This run uses the IHP SG13G2 PDK with a modified .lib file. The gates' delay, capacitance and power values were changed, so the results differ from those of the original IHP SG13G2. The other PDK files (.lef, .gds, wire RC) are unchanged.

**src/rtl/i2c_ddc_slave_ctrl_if.sv**
```systemverilog
// rtl/i2c_ddc_slave_ctrl_if.sv - byte/edge handshake bundle between DDC bus side and slave controller
interface i2c_ddc_slave_ctrl_if;
  logic [1:0] sda_edge_buf;
  logic [1:0] scl_edge_buf;
  logic [7:0] tx_data;
  logic       wr_ack_en;
  logic       sda_oe;
  logic [7:0] rx_data;
  logic       rx_valid;
  logic       rx_first;
  logic       tx_req;
  logic       bus_start;
  logic       bus_stop;
  logic       busy;

  modport master (
    output sda_edge_buf, scl_edge_buf, tx_data, wr_ack_en,
    input  sda_oe, rx_data, rx_valid, rx_first, tx_req, bus_start, bus_stop, busy
  );

  modport slave (
    input  sda_edge_buf, scl_edge_buf, tx_data, wr_ack_en,
    output sda_oe, rx_data, rx_valid, rx_first, tx_req, bus_start, bus_stop, busy
  );
endinterface

```
**src/rtl/i2c_ddc_slave_ctrl.sv**
```systemverilog
// rtl/i2c_ddc_slave_ctrl.sv - I2C slave protocol sequencer for the DDC/EDID channel
module i2c_ddc_slave_ctrl #(
  parameter logic [6:0] SLAVE_ADDR = 7'h50
) (
  input  logic                 clk,
  input  logic                 rst,
  i2c_ddc_slave_ctrl_if.slave  bus
);

  typedef enum logic [2:0] {
    S_IDLE, S_ADDR, S_ADDR_ACK, S_WR_DATA, S_WR_ACK, S_RD_DATA, S_RD_ACK, S_IGNORE
  } state_t;

  state_t     state_q, state_d;
  logic [2:0] cnt_q, cnt_d;
  logic [6:0] rx_shift_q, rx_shift_d;
  logic [6:0] tx_shift_q, tx_shift_d;
  logic       rw_q, rw_d;
  logic       first_q, first_d;
  // In the ACK states: 0 = waiting for the fall that opens the ninth clock,
  // 1 = waiting for the fall that closes it. In RD_ACK: 1 = master ACKed.
  logic       phase_q, phase_d;
  logic       sda_oe_q, sda_oe_d;
  logic [7:0] rx_data_q, rx_data_d;
  logic       rx_valid_q, rx_valid_d;
  logic       rx_first_q, rx_first_d;
  logic       tx_req_q, tx_req_d;
  logic       bus_start_q, bus_start_d;
  logic       bus_stop_q, bus_stop_d;

  logic       scl_rise, scl_fall, start_ev, stop_ev, sda_bit;
  logic [7:0] shift_in;

  assign scl_rise = (bus.scl_edge_buf == 2'b01);
  assign scl_fall = (bus.scl_edge_buf == 2'b10);
  assign start_ev = (bus.scl_edge_buf == 2'b11) && (bus.sda_edge_buf == 2'b10);
  assign stop_ev  = (bus.scl_edge_buf == 2'b11) && (bus.sda_edge_buf == 2'b01);
  assign sda_bit  = bus.sda_edge_buf[0];
  assign shift_in = {rx_shift_q, sda_bit};

  // State and datapath registers with synchronous reset
  always_ff @(posedge clk) begin
    if (rst) begin
      state_q     <= S_IDLE;
      cnt_q       <= 3'd0;
      rx_shift_q  <= 7'd0;
      tx_shift_q  <= 7'd0;
      rw_q        <= 1'b0;
      first_q     <= 1'b0;
      phase_q     <= 1'b0;
      sda_oe_q    <= 1'b0;
      rx_data_q   <= 8'd0;
      rx_valid_q  <= 1'b0;
      rx_first_q  <= 1'b0;
      tx_req_q    <= 1'b0;
      bus_start_q <= 1'b0;
      bus_stop_q  <= 1'b0;
    end else begin
      state_q     <= state_d;
      cnt_q       <= cnt_d;
      rx_shift_q  <= rx_shift_d;
      tx_shift_q  <= tx_shift_d;
      rw_q        <= rw_d;
      first_q     <= first_d;
      phase_q     <= phase_d;
      sda_oe_q    <= sda_oe_d;
      rx_data_q   <= rx_data_d;
      rx_valid_q  <= rx_valid_d;
      rx_first_q  <= rx_first_d;
      tx_req_q    <= tx_req_d;
      bus_start_q <= bus_start_d;
      bus_stop_q  <= bus_stop_d;
    end
  end

  // Next-state: bus conditions first, then per-state bit sequencing
  always_comb begin
    state_d     = state_q;
    cnt_d       = cnt_q;
    rx_shift_d  = rx_shift_q;
    tx_shift_d  = tx_shift_q;
    rw_d        = rw_q;
    first_d     = first_q;
    phase_d     = phase_q;
    sda_oe_d    = sda_oe_q;
    rx_data_d   = rx_data_q;
    rx_valid_d  = 1'b0;
    rx_first_d  = 1'b0;
    tx_req_d    = 1'b0;
    bus_start_d = 1'b0;
    bus_stop_d  = 1'b0;

    if (start_ev) begin
      state_d     = S_ADDR;
      cnt_d       = 3'd0;
      phase_d     = 1'b0;
      sda_oe_d    = 1'b0;
      bus_start_d = 1'b1;
    end else if (stop_ev) begin
      state_d    = S_IDLE;
      sda_oe_d   = 1'b0;
      bus_stop_d = 1'b1;
    end else begin
      case (state_q)
        S_IDLE: ;
        S_ADDR: begin
          if (scl_rise) begin
            rx_shift_d = shift_in[6:0];
            cnt_d      = cnt_q + 3'd1;
            if (cnt_q == 3'd7) begin
              phase_d = 1'b0;
              if (shift_in[7:1] == SLAVE_ADDR) begin
                rw_d    = shift_in[0];
                state_d = S_ADDR_ACK;
              end else begin
                state_d = S_IGNORE;
              end
            end
          end
        end
        S_ADDR_ACK: begin
          if (scl_fall) begin
            if (!phase_q) begin
              sda_oe_d = 1'b1;
              phase_d  = 1'b1;
              tx_req_d = rw_q;
            end else begin
              phase_d = 1'b0;
              cnt_d   = 3'd0;
              if (rw_q) begin
                tx_shift_d = bus.tx_data[6:0];
                sda_oe_d   = ~bus.tx_data[7];
                state_d    = S_RD_DATA;
              end else begin
                sda_oe_d = 1'b0;
                first_d  = 1'b1;
                state_d  = S_WR_DATA;
              end
            end
          end
        end
        S_WR_DATA: begin
          if (scl_rise) begin
            rx_shift_d = shift_in[6:0];
            cnt_d      = cnt_q + 3'd1;
            if (cnt_q == 3'd7) begin
              rx_data_d  = shift_in;
              rx_valid_d = 1'b1;
              rx_first_d = first_q;
              first_d    = 1'b0;
              phase_d    = 1'b0;
              state_d    = S_WR_ACK;
            end
          end
        end
        S_WR_ACK: begin
          if (scl_fall) begin
            if (!phase_q) begin
              sda_oe_d = bus.wr_ack_en;
              phase_d  = 1'b1;
            end else begin
              sda_oe_d = 1'b0;
              phase_d  = 1'b0;
              state_d  = S_WR_DATA;
            end
          end
        end
        S_RD_DATA: begin
          if (scl_fall) begin
            cnt_d = cnt_q + 3'd1;
            if (cnt_q == 3'd7) begin
              sda_oe_d = 1'b0;
              phase_d  = 1'b0;
              state_d  = S_RD_ACK;
            end else begin
              sda_oe_d   = ~tx_shift_q[6];
              tx_shift_d = {tx_shift_q[5:0], 1'b0};
            end
          end
        end
        S_RD_ACK: begin
          if (scl_rise && !phase_q) begin
            if (!sda_bit) begin
              tx_req_d = 1'b1;
              phase_d  = 1'b1;
            end else begin
              sda_oe_d = 1'b0;
              state_d  = S_IGNORE;
            end
          end else if (scl_fall && phase_q) begin
            tx_shift_d = bus.tx_data[6:0];
            sda_oe_d   = ~bus.tx_data[7];
            cnt_d      = 3'd0;
            phase_d    = 1'b0;
            state_d    = S_RD_DATA;
          end
        end
        S_IGNORE: sda_oe_d = 1'b0;
        default: state_d = S_IDLE;
      endcase
    end
  end

  // Outputs come straight from registers; busy decodes the addressed states
  always_comb begin
    bus.sda_oe    = sda_oe_q;
    bus.rx_data   = rx_data_q;
    bus.rx_valid  = rx_valid_q;
    bus.rx_first  = rx_first_q;
    bus.tx_req    = tx_req_q;
    bus.bus_start = bus_start_q;
    bus.bus_stop  = bus_stop_q;
    bus.busy      = (state_q == S_ADDR_ACK) || (state_q == S_WR_DATA) ||
                    (state_q == S_WR_ACK)   || (state_q == S_RD_DATA) ||
                    (state_q == S_RD_ACK);
  end

endmodule

```
**src/flat_wrapper.sv**
```systemverilog
// flat-port wrapper written by rule: the top's interface ports become plain ports
module i2c_ddc_slave_ctrl_flat 
#(
  parameter logic [6:0] SLAVE_ADDR = 7'h50
)
  (clk, rst, bus_sda_edge_buf, bus_scl_edge_buf, bus_tx_data, bus_wr_ack_en, bus_sda_oe, bus_rx_data, bus_rx_valid, bus_rx_first, bus_tx_req, bus_bus_start, bus_bus_stop, bus_busy);
  i2c_ddc_slave_ctrl_if bus_i ();
  input  logic clk;
  input  logic rst;
  input wire logic [$bits(bus_i.sda_edge_buf)-1:0] bus_sda_edge_buf;
  input wire logic [$bits(bus_i.scl_edge_buf)-1:0] bus_scl_edge_buf;
  input wire logic [$bits(bus_i.tx_data)-1:0] bus_tx_data;
  input wire logic [$bits(bus_i.wr_ack_en)-1:0] bus_wr_ack_en;
  output wire logic [$bits(bus_i.sda_oe)-1:0] bus_sda_oe;
  output wire logic [$bits(bus_i.rx_data)-1:0] bus_rx_data;
  output wire logic [$bits(bus_i.rx_valid)-1:0] bus_rx_valid;
  output wire logic [$bits(bus_i.rx_first)-1:0] bus_rx_first;
  output wire logic [$bits(bus_i.tx_req)-1:0] bus_tx_req;
  output wire logic [$bits(bus_i.bus_start)-1:0] bus_bus_start;
  output wire logic [$bits(bus_i.bus_stop)-1:0] bus_bus_stop;
  output wire logic [$bits(bus_i.busy)-1:0] bus_busy;
  assign bus_i.sda_edge_buf = bus_sda_edge_buf;
  assign bus_i.scl_edge_buf = bus_scl_edge_buf;
  assign bus_i.tx_data = bus_tx_data;
  assign bus_i.wr_ack_en = bus_wr_ack_en;
  assign bus_sda_oe = bus_i.sda_oe;
  assign bus_rx_data = bus_i.rx_data;
  assign bus_rx_valid = bus_i.rx_valid;
  assign bus_rx_first = bus_i.rx_first;
  assign bus_tx_req = bus_i.tx_req;
  assign bus_bus_start = bus_i.bus_start;
  assign bus_bus_stop = bus_i.bus_stop;
  assign bus_busy = bus_i.busy;
  i2c_ddc_slave_ctrl #(.SLAVE_ADDR(SLAVE_ADDR)) u_core (.clk(clk), .rst(rst), .bus(bus_i));
endmodule
```
**config.mk**
```make
export PLATFORM = ihp-sg13g2
export DESIGN_NAME = i2c_ddc_slave_ctrl_flat
export DESIGN_NICKNAME = d
export VERILOG_FILES = /design/src/rtl/i2c_ddc_slave_ctrl_if.sv /design/src/rtl/i2c_ddc_slave_ctrl.sv /design/src/flat_wrapper.sv
export SDC_FILE = /design/constraint.sdc
export NUM_CORES = 1
export LEC_CHECK = 0
export BUFFER_PORTS_ARGS = -buffer_cell sg13g2_buf_2
export CORE_MARGIN = 35
export CORE_UTILIZATION = 40
export CTS_BUF_LIST = sg13g2_buf_8
export CTS_CLUSTER_SIZE = 4
export DETAILED_ROUTE_END_ITERATION = 10
export LIB_FILES = /design/modified/sg13g2_stdcell_typ_1p20V_25C.lib
export MAX_ROUTING_LAYER = Metal4
export SETUP_SLACK_MARGIN = 0.05
export SYNTH_ARGS = -nofsm -noshare
export SYNTH_HDL_FRONTEND = slang
export SYNTH_SLANG_ARGS = --single-unit
```
**constraint.sdc**
```tcl
create_clock -name clk -period 1.1 [get_ports clk]
set_input_delay 0.33 -clock clk [delete_from_list [all_inputs] [get_ports clk]]
set_output_delay 0.33 -clock clk [all_outputs]
set_load 0.005 [all_outputs]
```
**ihp-sg13g2_excerpts/config.mk**
```make
# From ihp-sg13g2/config.mk (excerpt)
# A value set with ?= is a default, which the design's own settings replace.
export DONT_USE_CELLS += \
sg13g2_lgcp_1 \
sg13g2_sighold \
sg13g2_slgcp_1 \
sg13g2_dfrbp_2
export IO_PLACER_V ?= Metal2
export IO_PLACER_H ?= Metal3
export CORE_MARGIN ?= 17.5
export PLACE_DENSITY ?= 0.65
export MIN_ROUTING_LAYER    ?= Metal2
export MAX_ROUTING_LAYER    ?= Metal5
```
**ihp-sg13g2_excerpts/tech.lef**
```lef
# From ihp-sg13g2/lef/sg13g2_tech.lef (excerpt)
LAYER Metal2
  TYPE ROUTING ;
  DIRECTION VERTICAL ;
  PITCH 0.48 ;
  WIDTH 0.20 ;
END Metal2
LAYER Metal3
  TYPE ROUTING ;
  DIRECTION HORIZONTAL ;
  PITCH 0.42 ;
  WIDTH 0.20 ;
END Metal3
LAYER Metal4
  TYPE ROUTING ;
  DIRECTION VERTICAL ;
  PITCH 0.48 ;
  WIDTH 0.20 ;
END Metal4
LAYER Metal5
  TYPE ROUTING ;
  DIRECTION HORIZONTAL ;
  PITCH 0.42 ;
  WIDTH 0.20 ;
END Metal5
# From ihp-sg13g2/lef/sg13g2_stdcell.lef (excerpt)
SITE CoreSite
  CLASS CORE ;
  SIZE 0.48 BY 3.78 ;
END CoreSite
```
**ihp-sg13g2_excerpts/setRC.tcl**
```tcl
# From ihp-sg13g2/setRC.tcl (excerpt)
# kohm/um and pF/um, for estimates until the routed wires are extracted.
set_layer_rc -layer Metal2 -resistance 2.53519E-03 -capacitance 1.69121E-04
set_layer_rc -layer Metal3 -resistance 1.54329E-03 -capacitance 1.82832E-04
set_layer_rc -layer Metal4 -resistance 6.31424E-04 -capacitance 1.66454E-04
set_layer_rc -layer Metal5 -resistance 6.84051E-04 -capacitance 8.57431E-05
set_wire_rc -signal -resistance 2.07259E-03 -capacitance 1.73072E-04
set_wire_rc -clock -resistance 2.48603E-03 -capacitance 1.44812E-04
```
**ihp-sg13g2_excerpts/modified/cells.lib**
```liberty
/* modified .lib: these are not the original PDK's values */
/* Excerpt of the modified library that the flow read. Cells: for some kinds of gate, the type with
   the most total area after synthesis of run 1. It also covers part of the worst setup path after
   synthesis of run 1. Delay tables are given for some arcs of that path, cut to the rows and
   columns near its slews and loads. Of an arc's conditions, only those that set its delay on the
   path are kept. Further tables are examples, with their first few index points only. Everything
   else is left out. */
/* /design/modified/sg13g2_stdcell_typ_1p20V_25C.lib (modified) */
library (sg13g2_stdcell_typ_1p20V_25C) {
  delay_model : table_lookup;
  capacitive_load_unit (1,pf);
  leakage_power_unit : "1pW";
  time_unit : "1ns";
  voltage_unit : "1V";
  input_threshold_pct_fall : 50;
  input_threshold_pct_rise : 50;
  nom_voltage : 1.2;
  output_threshold_pct_fall : 50;
  output_threshold_pct_rise : 50;
  slew_lower_threshold_pct_fall : 20;
  slew_lower_threshold_pct_rise : 20;
  slew_upper_threshold_pct_fall : 80;
  slew_upper_threshold_pct_rise : 80;
  power_lut_template (POWER_7x7ds1) {
    variable_1 : input_transition_time;
    variable_2 : total_output_net_capacitance;
  }
  lu_table_template (TIMING_DELAY_7x7ds1) {
    variable_1 : input_net_transition;
    variable_2 : total_output_net_capacitance;
  }
  power_lut_template (passive_POWER_7x1ds1) {
    variable_1 : input_transition_time;
  }
  cell (sg13g2_a21oi_1) {
    area : 9.072;
    cell_leakage_power : 124.78;
    pin (Y) {
      direction : "output";
      function : "!((A1*A2)+B1)";
      timing () {
        related_pin : "A1";
        timing_sense : negative_unate;
        timing_type : combinational;
        cell_rise (TIMING_DELAY_7x7ds1) {
          index_1 ("0.0186, 0.0966");
          index_2 ("0.001, 0.0234");
          values ( \
            "0.0394046, 0.150111", \
            "0.0610242, 0.177376" \
          );
        }
      }
      internal_power () {
        related_pin : "B1";
        rise_power (POWER_7x7ds1) {
          index_1 ("0.0186, 0.0966");
          index_2 ("0.001, 0.0234, 0.039");
          values ( \
            "0.00160949, 0.00193062, 0.00190099", \
            "0.00156683, 0.00175201, 0.00178648" \
          );
        }
      }
    }
    pin (A1) {
      direction : "input";
      capacitance : 0.00298378;
    }
    pin (A2) {
      direction : "input";
      capacitance : 0.003019;
    }
    pin (B1) {
      direction : "input";
      capacitance : 0.00284951;
    }
  }
  cell (sg13g2_and2_1) {
    area : 9.072;
    cell_leakage_power : 162.38;
    pin (X) {
      direction : "output";
      function : "(A*B)";
      timing () {
        related_pin : "A";
        timing_sense : positive_unate;
        timing_type : combinational;
        cell_rise (TIMING_DELAY_7x7ds1) {
          index_1 ("0.0186, 0.0966");
          index_2 ("0.001, 0.0234");
          values ( \
            "0.0689494, 0.140485", \
            "0.102427, 0.174975" \
          );
        }
      }
    }
    pin (A) {
      direction : "input";
      capacitance : 0.0022883;
    }
    pin (B) {
      direction : "input";
      capacitance : 0.00228251;
    }
  }
  cell (sg13g2_buf_1) {
    area : 7.2576;
    cell_leakage_power : 214.015;
    pin (X) {
      direction : "output";
      function : "A";
    }
    pin (A) {
      direction : "input";
      capacitance : 0.00158437;
    }
  }
  cell (sg13g2_buf_8) {
    area : 23.5872;
    pin (X) {
      direction : "output";
      function : "A";
      timing () {
        related_pin : "A";
        timing_sense : positive_unate;
        timing_type : combinational;
        cell_fall (TIMING_DELAY_7x7ds1) {
          index_1 ("0.0186, 0.0966, 0.174");
          index_2 ("0.001, 0.1872, 0.312");
          values ( \
            "0.0390853, 0.0797221, 0.101867", \
            "0.0621228, 0.10351, 0.125692", \
            "0.0774609, 0.120189, 0.142381" \
          );
        }
      }
    }
    pin (A) {
      direction : "input";
      capacitance : 0.00599605;
    }
  }
  cell (sg13g2_dfrbpq_1) {
    area : 48.9888;
    cell_leakage_power : 724.933;
    pin (Q) {
      direction : "output";
      function : "IQ";
      timing () {
        related_pin : "CLK";
        timing_sense : non_unate;
        timing_type : rising_edge;
        cell_rise (TIMING_DELAY_7x7ds1) {
          index_1 ("0.0186, 0.0966, 0.174");
          index_2 ("0.001, 0.0234, 0.039");
          values ( \
            "0.0922241, 0.130718, 0.156274", \
            "0.114391, 0.153224, 0.178849", \
            "0.129536, 0.168297, 0.193916" \
          );
        }
      }
    }
    pin (CLK) {
      direction : "input";
      capacitance : 0.00235423;
      internal_power () {
        rise_power (passive_POWER_7x1ds1) {
          index_1 ("0.0186, 0.0966");
          values ( \
            "0.00751182, 0.00724914" \
          );
        }
      }
    }
    pin (D) {
      direction : "input";
      capacitance : 0.00120668;
    }
    pin (RESET_B) {
      direction : "input";
      capacitance : 0.00432366;
    }
    ff (IQ,IQN) {
      clear : "RESET_B'";
      clocked_on : "CLK";
      next_state : "D";
    }
  }
  cell (sg13g2_inv_1) {
    area : 5.4432;
    cell_leakage_power : 78.754;
    pin (Y) {
      direction : "output";
      function : "!(A)";
      timing () {
        related_pin : "A";
        timing_sense : negative_unate;
        timing_type : combinational;
        cell_rise (TIMING_DELAY_7x7ds1) {
          index_1 ("0.0186, 0.0966");
          index_2 ("0.001, 0.0234");
          values ( \
            "0.0156292, 0.0645216", \
            "0.0302734, 0.096808" \
          );
        }
      }
    }
    pin (A) {
      direction : "input";
      capacitance : 0.00217926;
    }
  }
  cell (sg13g2_mux2_1) {
    area : 18.144;
    cell_leakage_power : 261.119;
    pin (X) {
      direction : "output";
      function : "(!S*A0)+(S*A1)";
      timing () {
        related_pin : "S";
        timing_sense : negative_unate;
        timing_type : combinational;
        when : "(A0 * !A1)";
        cell_fall (TIMING_DELAY_7x7ds1) {
          index_1 ("0.0186, 0.0966");
          index_2 ("0.001, 0.0234");
          values ( \
            "0.127518, 0.188309", \
            "0.158233, 0.218957" \
          );
        }
      }
      internal_power () {
        related_pin : "S";
        rise_power (POWER_7x7ds1) {
          index_1 ("0.0186, 0.0966");
          index_2 ("0.001, 0.0234, 0.039");
          values ( \
            "0.00771525, 0.00803876, 0.00806214", \
            "0.00763762, 0.00794472, 0.00799436" \
          );
        }
      }
    }
    pin (A0) {
      direction : "input";
      capacitance : 0.00236347;
    }
    pin (A1) {
      direction : "input";
      capacitance : 0.00245192;
    }
    pin (S) {
      direction : "input";
      capacitance : 0.00429276;
    }
  }
  cell (sg13g2_nand2b_1) {
    area : 9.072;
    cell_leakage_power : 183.924;
    pin (Y) {
      direction : "output";
      function : "!(!A_N*B)";
    }
    pin (A_N) {
      direction : "input";
      capacitance : 0.0015471;
    }
    pin (B) {
      direction : "input";
      capacitance : 0.00208751;
    }
  }
  cell (sg13g2_nand2b_2) {
    area : 14.5152;
    pin (Y) {
      direction : "output";
      function : "!(!A_N*B)";
      timing () {
        related_pin : "A_N";
        timing_sense : positive_unate;
        timing_type : combinational;
        cell_fall (TIMING_DELAY_7x7ds1) {
          index_1 ("0.0186, 0.0966, 0.174");
          index_2 ("0.001, 0.0468");
          values ( \
            "0.0631602, 0.141175", \
            "0.0917902, 0.169973", \
            "0.111404, 0.19055" \
          );
        }
      }
    }
    pin (A_N) {
      direction : "input";
      capacitance : 0.00151778;
    }
    pin (B) {
      direction : "input";
      capacitance : 0.00387481;
    }
  }
  cell (sg13g2_nor2_1) {
    area : 7.2576;
    cell_leakage_power : 123.556;
    pin (Y) {
      direction : "output";
      function : "!(A+B)";
    }
    pin (A) {
      direction : "input";
      capacitance : 0.00240214;
    }
    pin (B) {
      direction : "input";
      capacitance : 0.00230606;
    }
  }
  cell (sg13g2_nor3_1) {
    area : 9.072;
    pin (Y) {
      direction : "output";
      function : "!(A+B+C)";
      timing () {
        related_pin : "A";
        timing_sense : negative_unate;
        timing_type : combinational;
        cell_rise (TIMING_DELAY_7x7ds1) {
          index_1 ("0.0186, 0.0966");
          index_2 ("0.001, 0.0234");
          values ( \
            "0.0545043, 0.195677", \
            "0.0726614, 0.215119" \
          );
        }
      }
    }
    pin (A) {
      direction : "input";
      capacitance : 0.00237867;
    }
    pin (B) {
      direction : "input";
      capacitance : 0.00238759;
    }
    pin (C) {
      direction : "input";
      capacitance : 0.00229002;
    }
  }
  cell (sg13g2_o21ai_1) {
    area : 9.072;
    cell_leakage_power : 219.087;
    pin (Y) {
      direction : "output";
      function : "!((A1+A2)*B1)";
      timing () {
        related_pin : "A2";
        timing_sense : negative_unate;
        timing_type : combinational;
        cell_rise (TIMING_DELAY_7x7ds1) {
          index_1 ("0.0186, 0.0966");
          index_2 ("0.001, 0.0234, 0.039");
          values ( \
            "0.0608232, 0.225019, 0.336685", \
            "0.0914133, 0.262072, 0.374105" \
          );
        }
        cell_fall (TIMING_DELAY_7x7ds1) {
          index_1 ("0.0186, 0.0966");
          index_2 ("0.001, 0.0234");
          values ( \
            "0.0408953, 0.13902", \
            "0.0650682, 0.175491" \
          );
        }
      }
    }
    pin (A1) {
      direction : "input";
      capacitance : 0.00242752;
    }
    pin (A2) {
      direction : "input";
      capacitance : 0.00240523;
    }
    pin (B1) {
      direction : "input";
      capacitance : 0.00231093;
    }
  }
  cell (sg13g2_or2_1) {
    area : 9.072;
    cell_leakage_power : 190.726;
    pin (X) {
      direction : "output";
      function : "(A+B)";
      timing () {
        related_pin : "A";
        timing_sense : positive_unate;
        timing_type : combinational;
        cell_rise (TIMING_DELAY_7x7ds1) {
          index_1 ("0.0186, 0.0966, 0.174");
          index_2 ("0.001, 0.0234, 0.039");
          values ( \
            "0.0343837, 0.074628, 0.101122", \
            "0.0570535, 0.0976171, 0.124144", \
            "0.0716732, 0.112767, 0.139268" \
          );
        }
      }
    }
    pin (A) {
      direction : "input";
      capacitance : 0.00175281;
    }
    pin (B) {
      direction : "input";
      capacitance : 0.00163096;
    }
  }
  cell (sg13g2_tiehi) {
    area : 7.2576;
    cell_leakage_power : 94.6477;
    pin (L_HI) {
      direction : "output";
      function : "1";
    }
  }
  cell (sg13g2_xor2_1) {
    area : 14.5152;
    cell_leakage_power : 205.147;
    pin (X) {
      direction : "output";
      function : "(A^B)";
      timing () {
        related_pin : "A";
        timing_sense : non_unate;
        timing_type : combinational;
        cell_rise (TIMING_DELAY_7x7ds1) {
          index_1 ("0.0186, 0.0966");
          index_2 ("0.001, 0.0234");
          values ( \
            "0.04933, 0.16016", \
            "0.0733653, 0.187964" \
          );
        }
      }
    }
    pin (A) {
      direction : "input";
      capacitance : 0.00448131;
    }
    pin (B) {
      direction : "input";
      capacitance : 0.00400578;
    }
  }
}
```
Results with the modified .lib:
# == After elaboration in Yosys (flattened, before gate mapping) ==
# Cells that the tools add are included.
# word_totals
reg_bits,37
input_bits,15
output_inout_bits,15
wordCells,168
# op_classes
n_addsub,1
n_eq_ne,46
muxes,67
n_bitwise,7
n_reduce_logical,32
# ops
cell,n
$mux W3,21
$mux W7,7
$ne A4 B1 Y1 const B,10
$mux W1,32
$ne A2 B1 Y1 const B,14
$reduce_and A13 Y1,2
$pmux W7 S3,1
$pmux W3 S6,1
$reduce_and A8 Y1,2
$eq A3 B3 Y1 const B,5
$pmux W3 S4,1
$reduce_and A6 Y1,2
$reduce_and A10 Y1,1
$reduce_bool A4 Y1,2
$reduce_bool A8 Y1,1
$eq A7 B7 Y1 const B,1
$not A1 Y1,7
$reduce_and A7 Y1,1
$eq A2 B2 Y1 const B,3
$eq A3 B2 Y1 const B,2
$ne A2 B2 Y1 const B,3
$ne A3 B3 Y1 const B,2
$reduce_bool A6 Y1,1
$reduce_or A2 Y1,3
other kinds (20),28

# == Logic depth before layout (Yosys ltp) ==
# Gate-level depths: netlist of run 1.
# depth
word_depth,7
ltp_mapped,8
depth_no_buf,5

# == Worst setup path before layout of run 1 ==
# OpenSTA, ideal clock, no wires.
# synth_path
kind,input-to-reg
start,input port bus_scl_edge_buf[1]
end,register u_core.phase_q
setup_time_ns,0.071
t_arrival_ns,0.830
t_required_ns,1.029
path_slack_ns,0.199
cell_stages,6
n_path_buf,1
path_cell_list,buf_8 -> nand2b_2 -> o21ai_1 -> o21ai_1 -> nor3_1 -> mux2_1
# synth_via
elab_chain_len,4
elab_cells_between_ends,17
classes_between,eq/ne: 8; mux: 2; bitwise: 1; reduce/logical: 6
# synth_rtl
item,line,text
start: declaration,flat_wrapper.sv:11,input wire logic [$bits(bus_i.scl_edge_buf)-1:0] bus_scl_edge_buf;
"$eq A2 B2 Y1, or another cell as far along",i2c_ddc_slave_ctrl.sv:35,assign scl_fall = (bus.scl_edge_buf == 2'b10);
$logic_and A1 B1 Y1 (on tied branches),"i2c_ddc_slave_ctrl.sv:190, i2c_ddc_slave_ctrl.sv:182, i2c_ddc_slave_ctrl.sv:37",
"$ne A3 B1 Y1 (no source line), or another cell as far along",--,
$reduce_and A7 Y1 (no source line) or $pmux W1 S4 (tied branches),--,
end signal: assignment,i2c_ddc_slave_ctrl.sv:65,phase_q <= phase_d;
end: declaration,i2c_ddc_slave_ctrl.sv:22,"logic phase_q, phase_d;"
# Parallel ways exist; a longest one is shown, timed or not.
# A chain may end at the register's enable or synchronous reset.

# == Worst setup path in the final report of run 1 ==
# layout_path
start,input port bus_scl_edge_buf[0]
end,register u_core.cnt_q[1]
# layout_via
elab_chain_len,4
elab_cells_between_ends,15
classes_between,eq/ne: 8; bitwise: 1; reduce/logical: 6
# layout_rtl
item,line,text
"$eq A2 B1 Y1, or another cell as far along",i2c_ddc_slave_ctrl.sv:34,assign scl_rise = (bus.scl_edge_buf == 2'b01);
$logic_and A1 B1 Y1 (on tied branches),"i2c_ddc_slave_ctrl.sv:182, i2c_ddc_slave_ctrl.sv:190, i2c_ddc_slave_ctrl.sv:37",
"$ne A2 B2 Y1 (no source line), or another cell as far along",--,
$reduce_and A8 Y1 (no source line),--,
end signal: assignment,i2c_ddc_slave_ctrl.sv:60,cnt_q <= cnt_d;
end: declaration,i2c_ddc_slave_ctrl.sv:15,"logic [2:0] cnt_q, cnt_d;"
# Parallel ways exist; a longest one is shown, timed or not.

# == The excerpt's cells in the synthesized netlist of run 1 ==
# synth_cell_usage
cell,n,total_area_um2
dfrbpq_1,37,1812.6
a21oi_1,36,326.6
mux2_1,13,235.9
nand2b_1,24,217.7
nor2_1,20,145.2
o21ai_1,16,145.2
buf_1,11,79.8
buf_8,3,70.8
and2_1,6,54.4
nor3_1,6,54.4
inv_1,9,49.0
or2_1,4,36.3
xor2_1,2,29.0
nand2b_2,1,14.5
tiehi,1,7.3
types not in the excerpt (15),79,765.4
total,268,4044.1

# == Cell delays on the worst setup path before layout of run 1 ==
# OpenSTA, ideal clock, no wires.
# synth_launch
kind,input-to-reg
port_arrival_ns,0.3300
# synth_arcs
cell,arc,edges,input_transition_ns,output_load_pF,cell_delay_ns,out_arrival_ns
buf_8,A->X,fall->fall,0.0000,0.0152,0.0367,0.3667
nand2b_2,A_N->Y,fall->fall,0.0128,0.0130,0.0814,0.4481
o21ai_1,A2->Y,fall->rise,0.0402,0.0025,0.0807,0.5288
o21ai_1,A2->Y,rise->fall,0.0678,0.0042,0.0712,0.6000
nor3_1,A->Y,fall->rise,0.0485,0.0043,0.0825,0.6825
mux2_1,S->X,rise->fall,0.0682,0.0012,0.1476,0.8302
# synth_capture
t_arrival_ns,0.8302
t_required_ns,1.0289
path_slack_ns,0.1987

Results with the modified .lib:
==> impl_metrics.json, run 1 <==
{
  "worst_slack_ns": 0.169,
  "grt_max_degree": 9,
  "max_freq_mhz": 1070,
  "fin_util": 0.498,
  "n_fill_cell": 583,
  "ios": 30,
  "dieHeight_um": 171,
  "seq_area_mm2": 0.00181,
  "cts_buffers": 9,
  "diodes": 0,
  "die-area_mm2": 0.0291,
  "cpPeakStageDelay_ns": 0.18,
  "dp_worst_setup_slack_ns": 0.106,
  "cts.sinks": 37,
  "fp.dieW_um": 171,
  "final_nets": 359,
  "slowest_stage": "o21ai_1",
  "grt_antenna_before_repair": 0,
  "fin_skew_ns": 0.00271,
  "vias": 1957,
  "port_buffers": 29,
  "finalMaxSlewViolations": 0,
  "area_delta_synth_final_pct": 16.7,
  "tightest_slew_ns": 0.189,
  "setup_viol_count_final": 0,
  "p_leak_uw": 0.503,
  "slew-limit-headroom": 0.924,
  "dp_hpwl_mm": 6.11,
  "max-cap-violations": 0,
  "cts_hold_repair.buffers": 0,
  "grt_first_pass_wirelength_mm": 12.6,
  "ctsLongestPathBuffers": 2,
  "ctsResizeCount": 0,
  "rsz0062_at_grt": "no",
  "status": "finished, final reports clean",
  "final_area_mm2": 0.00472,
  "via_per_inst": 5.67,
  "critPathLaunchType": "primary input",
  "critPathTopFamily": "compound AO/OA/AOI/OAI gates",
  "multi_input_comb_area_mm2": 0.00195,
  "drt_pass1_iterations": 4,
  "post_dp_cell_area_mm2": 0.00449,
  "ant_nets": 0,
  "power_density_mw_per_mm2": 593,
  "num_rows": 25,
  "clk_latency_ns": 0.09,
  "clkTransAtPathRegs_ns": 0.02,
  "arrival_ns": 0.95,
  "cp.required_ns": 1.12,
  "seq_area_frac_synth": 0.448,
  "drive_gt1_frac": 0.119,
  "drt-total-wl_mm": 7.80,
  "cts_tree": "done",
  "place_congestion": 0.615,
  "final_cell_mix": "dfrbpq_1, tiehi, a21oi_1",
  "core_region_area_mm2": 0.00948,
  "max-vdd-ir-drop_v": 0.00588,
  "nWellTaps": 0,
  "cts_root_buf": "buf_8",
  "drtIter0Drc": 70,
  "drc": 0,
  "synth_area_per_cell_um2": 15.1,
  "synth-seq-cells": 37,
  "cp_max_fo": 8,
  "cp-end-kind": "flip-flop",
  "grt_remaining_overflow": 0,
  "post-cts-setup-buffers": 0,
  "syn_area_mm2": 0.00404,
  "post-route-min-period_ns": 0.931,
  "total_power_uw": 2800,
  "h-tree-depth": 3,
  "hold_viol_final": 0,
  "fin_setup_tns_ns": 0,
  "grt_pass1_vias": 2059,
  "period_share": 0.846,
  "hp-class": "flip-flop to flip-flop",
  "wire_per_inst_um": 22.6,
  "synth_warnings": 1,
  "crit_buf_inv": 1,
  "synth_cell_type_count": 30,
  "drv_fanout": 0,
  "path_cells": "buf_2 > nor2b_1 > a22oi_1 > o21ai_1 > a21o_1 > a21oi_1",
  "track_usage": 0.0523,
  "syn_inst": 268,
  "crit_type": "primary input to flip-flop",
  "start_util": 0.427
}
metrics by stage:
stage                     hold slack (ns)  std cells
after global routing                0.193        345
final                               0.180        345
after floorplan                     0.169        304
after global placement              0.177        333
after CTS                           0.183        345
after detailed placement            0.180        333
cell usage after synthesis:
cell type  count  share of area
buf_1         11          0.020
or3_1          1         0.0031
nand3_1        7          0.016
nor2_1        20          0.036
nand3b_1       5          0.016
mux2_1        13          0.058
inv_1          9          0.012
a22oi_1        6          0.016
xor2_1         2         0.0072
nor4_2         1         0.0054
buf_4          3          0.011
and2_1         6          0.013
nor3_2         1         0.0040
a21oi_1       36          0.081
dfrbpq_1      37           0.45
nand2_1       28          0.050
nor3_1         6          0.013
or2_1          4         0.0090
nor4_1         2         0.0054
a221oi_1       1         0.0036
buf_2          3         0.0067
a21o_1         3         0.0094
nand2b_1      24          0.054
tiehi          1         0.0018
nor2b_1       14          0.031
nand2b_2       1         0.0036
buf_8          3          0.017
nand4_1        3         0.0081
o21ai_1       16          0.036
and4_1         1         0.0036
metal layers:
layer | track usage | share of wire | routed length, µm
Metal2 | 0.0844 | 0.49 | 3830
Metal3 | 0.0683 | 0.49 | 3830
Metal4 | 0 | 0.017 | 135
Metal5 | - | 0 | 0
path summary, 6_finish.rpt:
path                                          start                  end  slack [ns]  depth (start not counted)
worst min register to register       u_core.first_q  u_core.bus.rx_first        0.18                          1
worst max register to register    u_core.state_q[2]      u_core.cnt_q[1]        0.24                          6
worst min-delay path                 u_core.first_q  u_core.bus.rx_first        0.18                          1
worst max-delay path            bus_scl_edge_buf[0]      u_core.cnt_q[1]        0.17                          6
kinds of logic (layout without fill, tap and decap cells):
logic type	after synthesis	in the layout	share of synthesized area
simple gates	124	124	0.272
compound gates	62	62	0.146
flops	37	37	0.448
buf+inv	29	70	0.0668
mux	13	13	0.0583
xor+xnor	2	2	0.00718
other cells	1	37	0.00179
sequential cells by signal, indices dropped and copies added, names as in the netlist, 3 cells and up:
register / count
u_core.tx_shift_q: 7
u_core.state_q: 3
u_core.cnt_q: 3
u_core.bus.rx_data: 8
u_core.rx_shift_q: 7
power breakdown:
part,internal [µW],total [µW],switching [µW]
clock network,386,718,332
logic,276,710,433
registers,1310,1370,61.2
area by class of cell:
cell class              count  share of cell area
inverters                   9              0.0104
multi-input cells         201               0.414
clock buffers               9              0.0450
repair buffers             49              0.0865
flip-flops and latches     37               0.384
clock inverters             3             0.00346
tie cells                  37              0.0569
(Power assumes the default switching activity.)
==> run 2: changes to the inputs <==
==> constraint.sdc (replaced) <==
create_clock -name clk -period 0.86 [get_ports clk]
set_input_delay 0.258 -clock clk [delete_from_list [all_inputs] [get_ports clk]]
set_output_delay 0.258 -clock clk [all_outputs]
set_load 0.005 [all_outputs]
Results with the modified .lib:
==> impl_metrics.json, run 2 (synthesized netlist as in run 1, its figures left out) <==
{
  "status": "finished, final reports clean",
  "dp_hpwl_mm": 6.33,
  "drtIter0Drc": 98,
  "drc": 0,
  "layout_commonest_cell": "buf_2",
  "setup_viol_count_final": 0,
  "path_cells": "buf_2 > nand2b_1 > nor4_2 > or2_1 > or3_1 > mux2_1",
  "cts_hold_repair.buffers": 0,
  "core_region_area_mm2": 0.00948,
  "hold_viol_final": 0,
  "grt_remaining_overflow": 0,
  "p_sw_frac": 0.301,
  "internal-power_uw": 2570,
  "p_seq_frac": 0.479,
  "seq_area_mm2": 0.00181,
  "num_rows": 25,
  "crit_type": "flip-flop to flip-flop",
  "n_fill_cell": 571,
  "max_freq_mhz": 1280,
  "port_buffers": 29,
  "drt_pass1_iterations": 4,
  "dieHeight_um": 171,
  "max-vdd-ir-drop_v": 0.00728,
  "via_per_inst": 5.52,
  "post-place-cells": 359,
  "period_share": 0.912,
  "track_usage": 0.0525,
  "worst_slack_ns": 0.0759,
  "cp-end-kind": "flip-flop",
  "hp-class": "flip-flop to flip-flop",
  "clk_latency_ns": 0.09,
  "wire_per_inst_um": 21.9,
  "diodes": 0,
  "h-tree-depth": 3,
  "cp_max_fo": 8,
  "grt_first_pass_wirelength_mm": 12.4,
  "grt_antenna_before_repair": 0,
  "grt_pass1_vias": 2055,
  "fin_worst_hold_slack_ns": 0.182,
  "arrival_ns": 0.81,
  "die-area_mm2": 0.0291,
  "comb_power_share": 0.271,
  "drt-total-wl_mm": 8.16,
  "multi_input_comb_area_mm2": 0.00197,
  "critPathTopFamily": "simple AND/OR/NAND/NOR gates",
  "grt_max_degree": 9,
  "final_nets": 386,
  "vias": 2052,
  "start_util": 0.427,
  "critPathLaunch": "u_core.state_q[2]",
  "fin_skew_ns": 0.00367,
  "drive_gt1_frac": 0.145,
  "cp.required_ns": 0.88,
  "cts_buffers": 9,
  "ios": 30,
  "fin_util": 0.524,
  "slew-limit-headroom": 0.928,
  "power_density_mw_per_mm2": 739,
  "final_cell_mix": "buf_2, buf_1, dfrbpq_1, tiehi, a21oi_1",
  "p_sw_uw": 1110,
  "dp_worst_setup_slack_ns": -0.0462,
  "reg2reg_from": "u_core.state_q[2]",
  "post-route-min-period_ns": 0.784,
  "finalMaxSlewViolations": 0,
  "slowest_stage": "dfrbpq_1",
  "final_area_mm2": 0.00497,
  "fin_cells": 372,
  "p_leak_uw": 0.482,
  "ant_nets": 0,
  "hp-start": "u_core.tx_shift_q[4]",
  "clkTransAtPathRegs_ns": 0.02,
  "fp.dieW_um": 171,
  "largest_reg_flops": 8,
  "post_dp_cell_area_mm2": 0.00470,
  "max-cap-violations": 0,
  "cts.sinks": 37,
  "cts_tree": "done",
  "pwr-share-clk": 0.250,
  "critPathLaunchType": "flip-flop",
  "cpPeakStageDelay_ns": 0.15,
  "area_delta_synth_final_pct": 22.9,
  "crit_buf_inv": 1,
  "ctsLongestPathBuffers": 2,
  "cts_root_buf": "buf_8",
  "place_congestion": 0.604,
  "rsz0062_at_grt": "yes",
  "tightest_slew_ns": 0.181,
  "drv_fanout": 0,
  "nWellTaps": 0
}
run 2: layout make-up:
cell class	instances	area share
flip-flops and latches	37	0.365
multi-input cells	201	0.397
clock inverters	3	0.00329
tie cells	37	0.0540
clock buffers	9	0.0427
repair buffers	76	0.128
inverters	9	0.00986
run 2: power groups by stage:
stage | Clock [µW] | Sequential (µW) | Combinational, µW
6_report | 919 | 1760 | 994
5_1_grt | 1010 | 1770 | 1080
4_1_cts | 947 | 1760 | 939
3_5_place_dp | 0 | 1770 | 932
3_3_place_gp | 0 | 1770 | 942
2_1_floorplan | 0 | 1710 | 740
run 2: worst paths after layout:
kind / slack [ns] / endpoint / cells after the start
min reg2reg: 0.18 / u_core.tx_shift_q[4] / 2
max: 0.08 / u_core.state_q[0] / 6
min: 0.18 / u_core.tx_shift_q[4] / 2
max reg2reg: 0.08 / u_core.state_q[0] / 6
run 2: metal layers:
metal	wire length, µm	global-route usage	share of wire	up-vias
Metal1	-	-	-	1102
Metal2	4400	0.0937	0.54	903
Metal5	0	-	0	-
Metal4	199	0	0.024	0
Metal3	3560	0.0615	0.44	47
run 2: worst reg2reg max path, delay by kind of cell (launching register included):
kind / cells / stage delay (ns)
buffers and inverters: 1 / 0.08
DFF: 1 / 0.15
muxes: 1 / 0.14
and+or+nand+nor: 4 / 0.34
run 2: stage by stage:
step / setup TNS [ns] / total power [µW]
2_1_floorplan: 0 / 2450
3_3_place_gp: -0.0531 / 2710
3_5_place_dp: -0.169 / 2700
4_1_cts: 0 / 3650
5_1_grt: 0 / 3870
6_report: 0 / 3670
run 2: timing repair:
action,4_1_cts,5_1_grt
setup endpoints to repair,0,8
setup buffers,0,1
resized for setup,0,5
==> run 3: changes to the inputs <==
==> constraint.sdc (replaced) <==
create_clock -name clk -period 0.86 [get_ports clk]
set_input_delay 0.129 -clock clk [delete_from_list [all_inputs] [get_ports clk]]
set_output_delay 0.129 -clock clk [all_outputs]
set_load 0.005 [all_outputs]
Results with the modified .lib:
==> impl_metrics.json, run 3 (synthesized netlist as in run 1, its figures left out) <==
{
  "clkTransAtPathRegs_ns": 0.01,
  "drc": 0,
  "p_leak_uw": 0.496,
  "ios": 30,
  "port_buffers": 29,
  "final_area_mm2": 0.00478,
  "nWellTaps": 0,
  "cts_tree": "done",
  "setup_viol_count_final": 0,
  "ant_nets": 0,
  "seq_area_mm2": 0.00181,
  "critPathLaunchType": "flip-flop",
  "cp_max_fo": 7,
  "final_cell_mix": "dfrbpq_1, tiehi, a21oi_1",
  "cts.sinks": 37,
  "drt_pass1_iterations": 4,
  "die-area_mm2": 0.0291,
  "hold_viol_final": 0,
  "tightest_slew_ns": 0.167,
  "cp-end-kind": "flip-flop",
  "crit_type": "flip-flop to flip-flop",
  "cts_buffers": 9,
  "finalMaxSlewViolations": 0,
  "via_per_inst": 5.57,
  "multi_input_comb_area_mm2": 0.00197,
  "grt_antenna_before_repair": 0,
  "grt_remaining_overflow": 0,
  "vias": 1951,
  "diodes": 0,
  "n_fill_cell": 591,
  "largest_reg_flops": 8,
  "grt_first_pass_wirelength_mm": 12.1,
  "place_congestion": 0.612,
  "worstHoldPathCells": 2,
  "area_delta_synth_final_pct": 18.1,
  "start_util": 0.427,
  "post_dp_cell_area_mm2": 0.00453,
  "fin_setup_tns_ns": 0,
  "drive_gt1_frac": 0.134,
  "max_freq_mhz": 1290,
  "period_share": 0.899,
  "track_usage": 0.0510,
  "reg2regPathDepth": 6,
  "fp.dieW_um": 171,
  "drt-total-wl_mm": 7.72,
  "cts_root_buf": "buf_8",
  "max-cap-violations": 0,
  "drtIter0Drc": 76,
  "hp-class": "primary input to flip-flop",
  "num_rows": 25,
  "dp_hpwl_mm": 6.18,
  "h-tree-depth": 3,
  "cts_hold_repair.buffers": 0,
  "drv_fanout": 0,
  "grt_pass1_vias": 1975,
  "clk_latency_ns": 0.09,
  "grt_max_degree": 9,
  "max-vdd-ir-drop_v": 0.00558,
  "core_region_area_mm2": 0.00948,
  "final_nets": 364,
  "status": "finished, final reports clean",
  "power_density_mw_per_mm2": 755,
  "ctsLongestPathBuffers": 2,
  "slew-limit-headroom": 0.933,
  "wire_per_inst_um": 22.0,
  "dieHeight_um": 171,
  "arrival_ns": 0.79,
  "rsz0062_at_grt": "no",
  "post-route-min-period_ns": 0.773,
  "fin_skew_ns": 0.00413,
  "cp.required_ns": 0.88
}
[run 3: cell type report]
| type | count | area share |
|---|---|---|
| clock buffer | 9 | 0.0445 |
| clock inverter | 3 | 0.00342 |
| inverter | 9 | 0.0106 |
| multi-input combinational | 201 | 0.412 |
| sequential | 37 | 0.380 |
| tie | 37 | 0.0562 |
| timing repair buffer | 54 | 0.0938 |
[run 3: through the flow]
| stage | utilization | hold slack [ns] | instances | power (µW) | worst slack (ns) |
|---|---|---|---|---|---|
| floorplan | - | 0.169 | 304 | 2440 | 0.160 |
| global placement | 0.477 | 0.178 | 337 | 2690 | 0.0784 |
| detailed placement | 0.477 | 0.180 | 337 | 2680 | 0.0719 |
| CTS | 0.501 | 0.126 | 349 | 3600 | 0.0679 |
| global route | 0.504 | 0.129 | 350 | 3810 | 0.0526 |
| finish | 0.504 | 0.132 | 350 | 3600 | 0.0869 |
[run 3: critical path, stage by stage (launching register included)]
cell,delay [ns]
dfrbpq_1,0.13
buf_1,0.07
nor2b_2,0.06
a22oi_1,0.09
o21ai_1,0.19
a21o_1,0.13
a21oi_1,0.04
[run 3: where the power goes]
part / internal, µW / switching, µW
clock: 493 / 404
combinational: 379 / 573
sequential: 1680 / 74.0
total: 2550 / 1050
[run 3: metal layers]
metal / GRT usage / share of wire / vias up / wire length, µm
Metal1: - / - / 1063 / -
Metal2: 0.0824 / 0.49 / 864 / 3780
Metal3: 0.0666 / 0.49 / 24 / 3800
Metal4: 0 / 0.017 / 0 / 135
Metal5: - / 0 / - / 0
[run 3: repair_timing]
action                                  in CTS  in global routing
setup buffers                                0                  1
endpoints found under the setup margin       0                  9
gates resized for setup                      0                  4
[run 3: worst paths after layout]
kind / end / slack [ns] / startpoint
hold reg to reg: u_core.tx_shift_q[6] / 0.18 / u_core.tx_shift_q[6]
hold / removal: u_core.rw_q / 0.13 / rst
setup / recovery: u_core.cnt_q[2] / 0.09 / u_core.state_q[1]
setup reg to reg: u_core.cnt_q[2] / 0.09 / u_core.state_q[1]
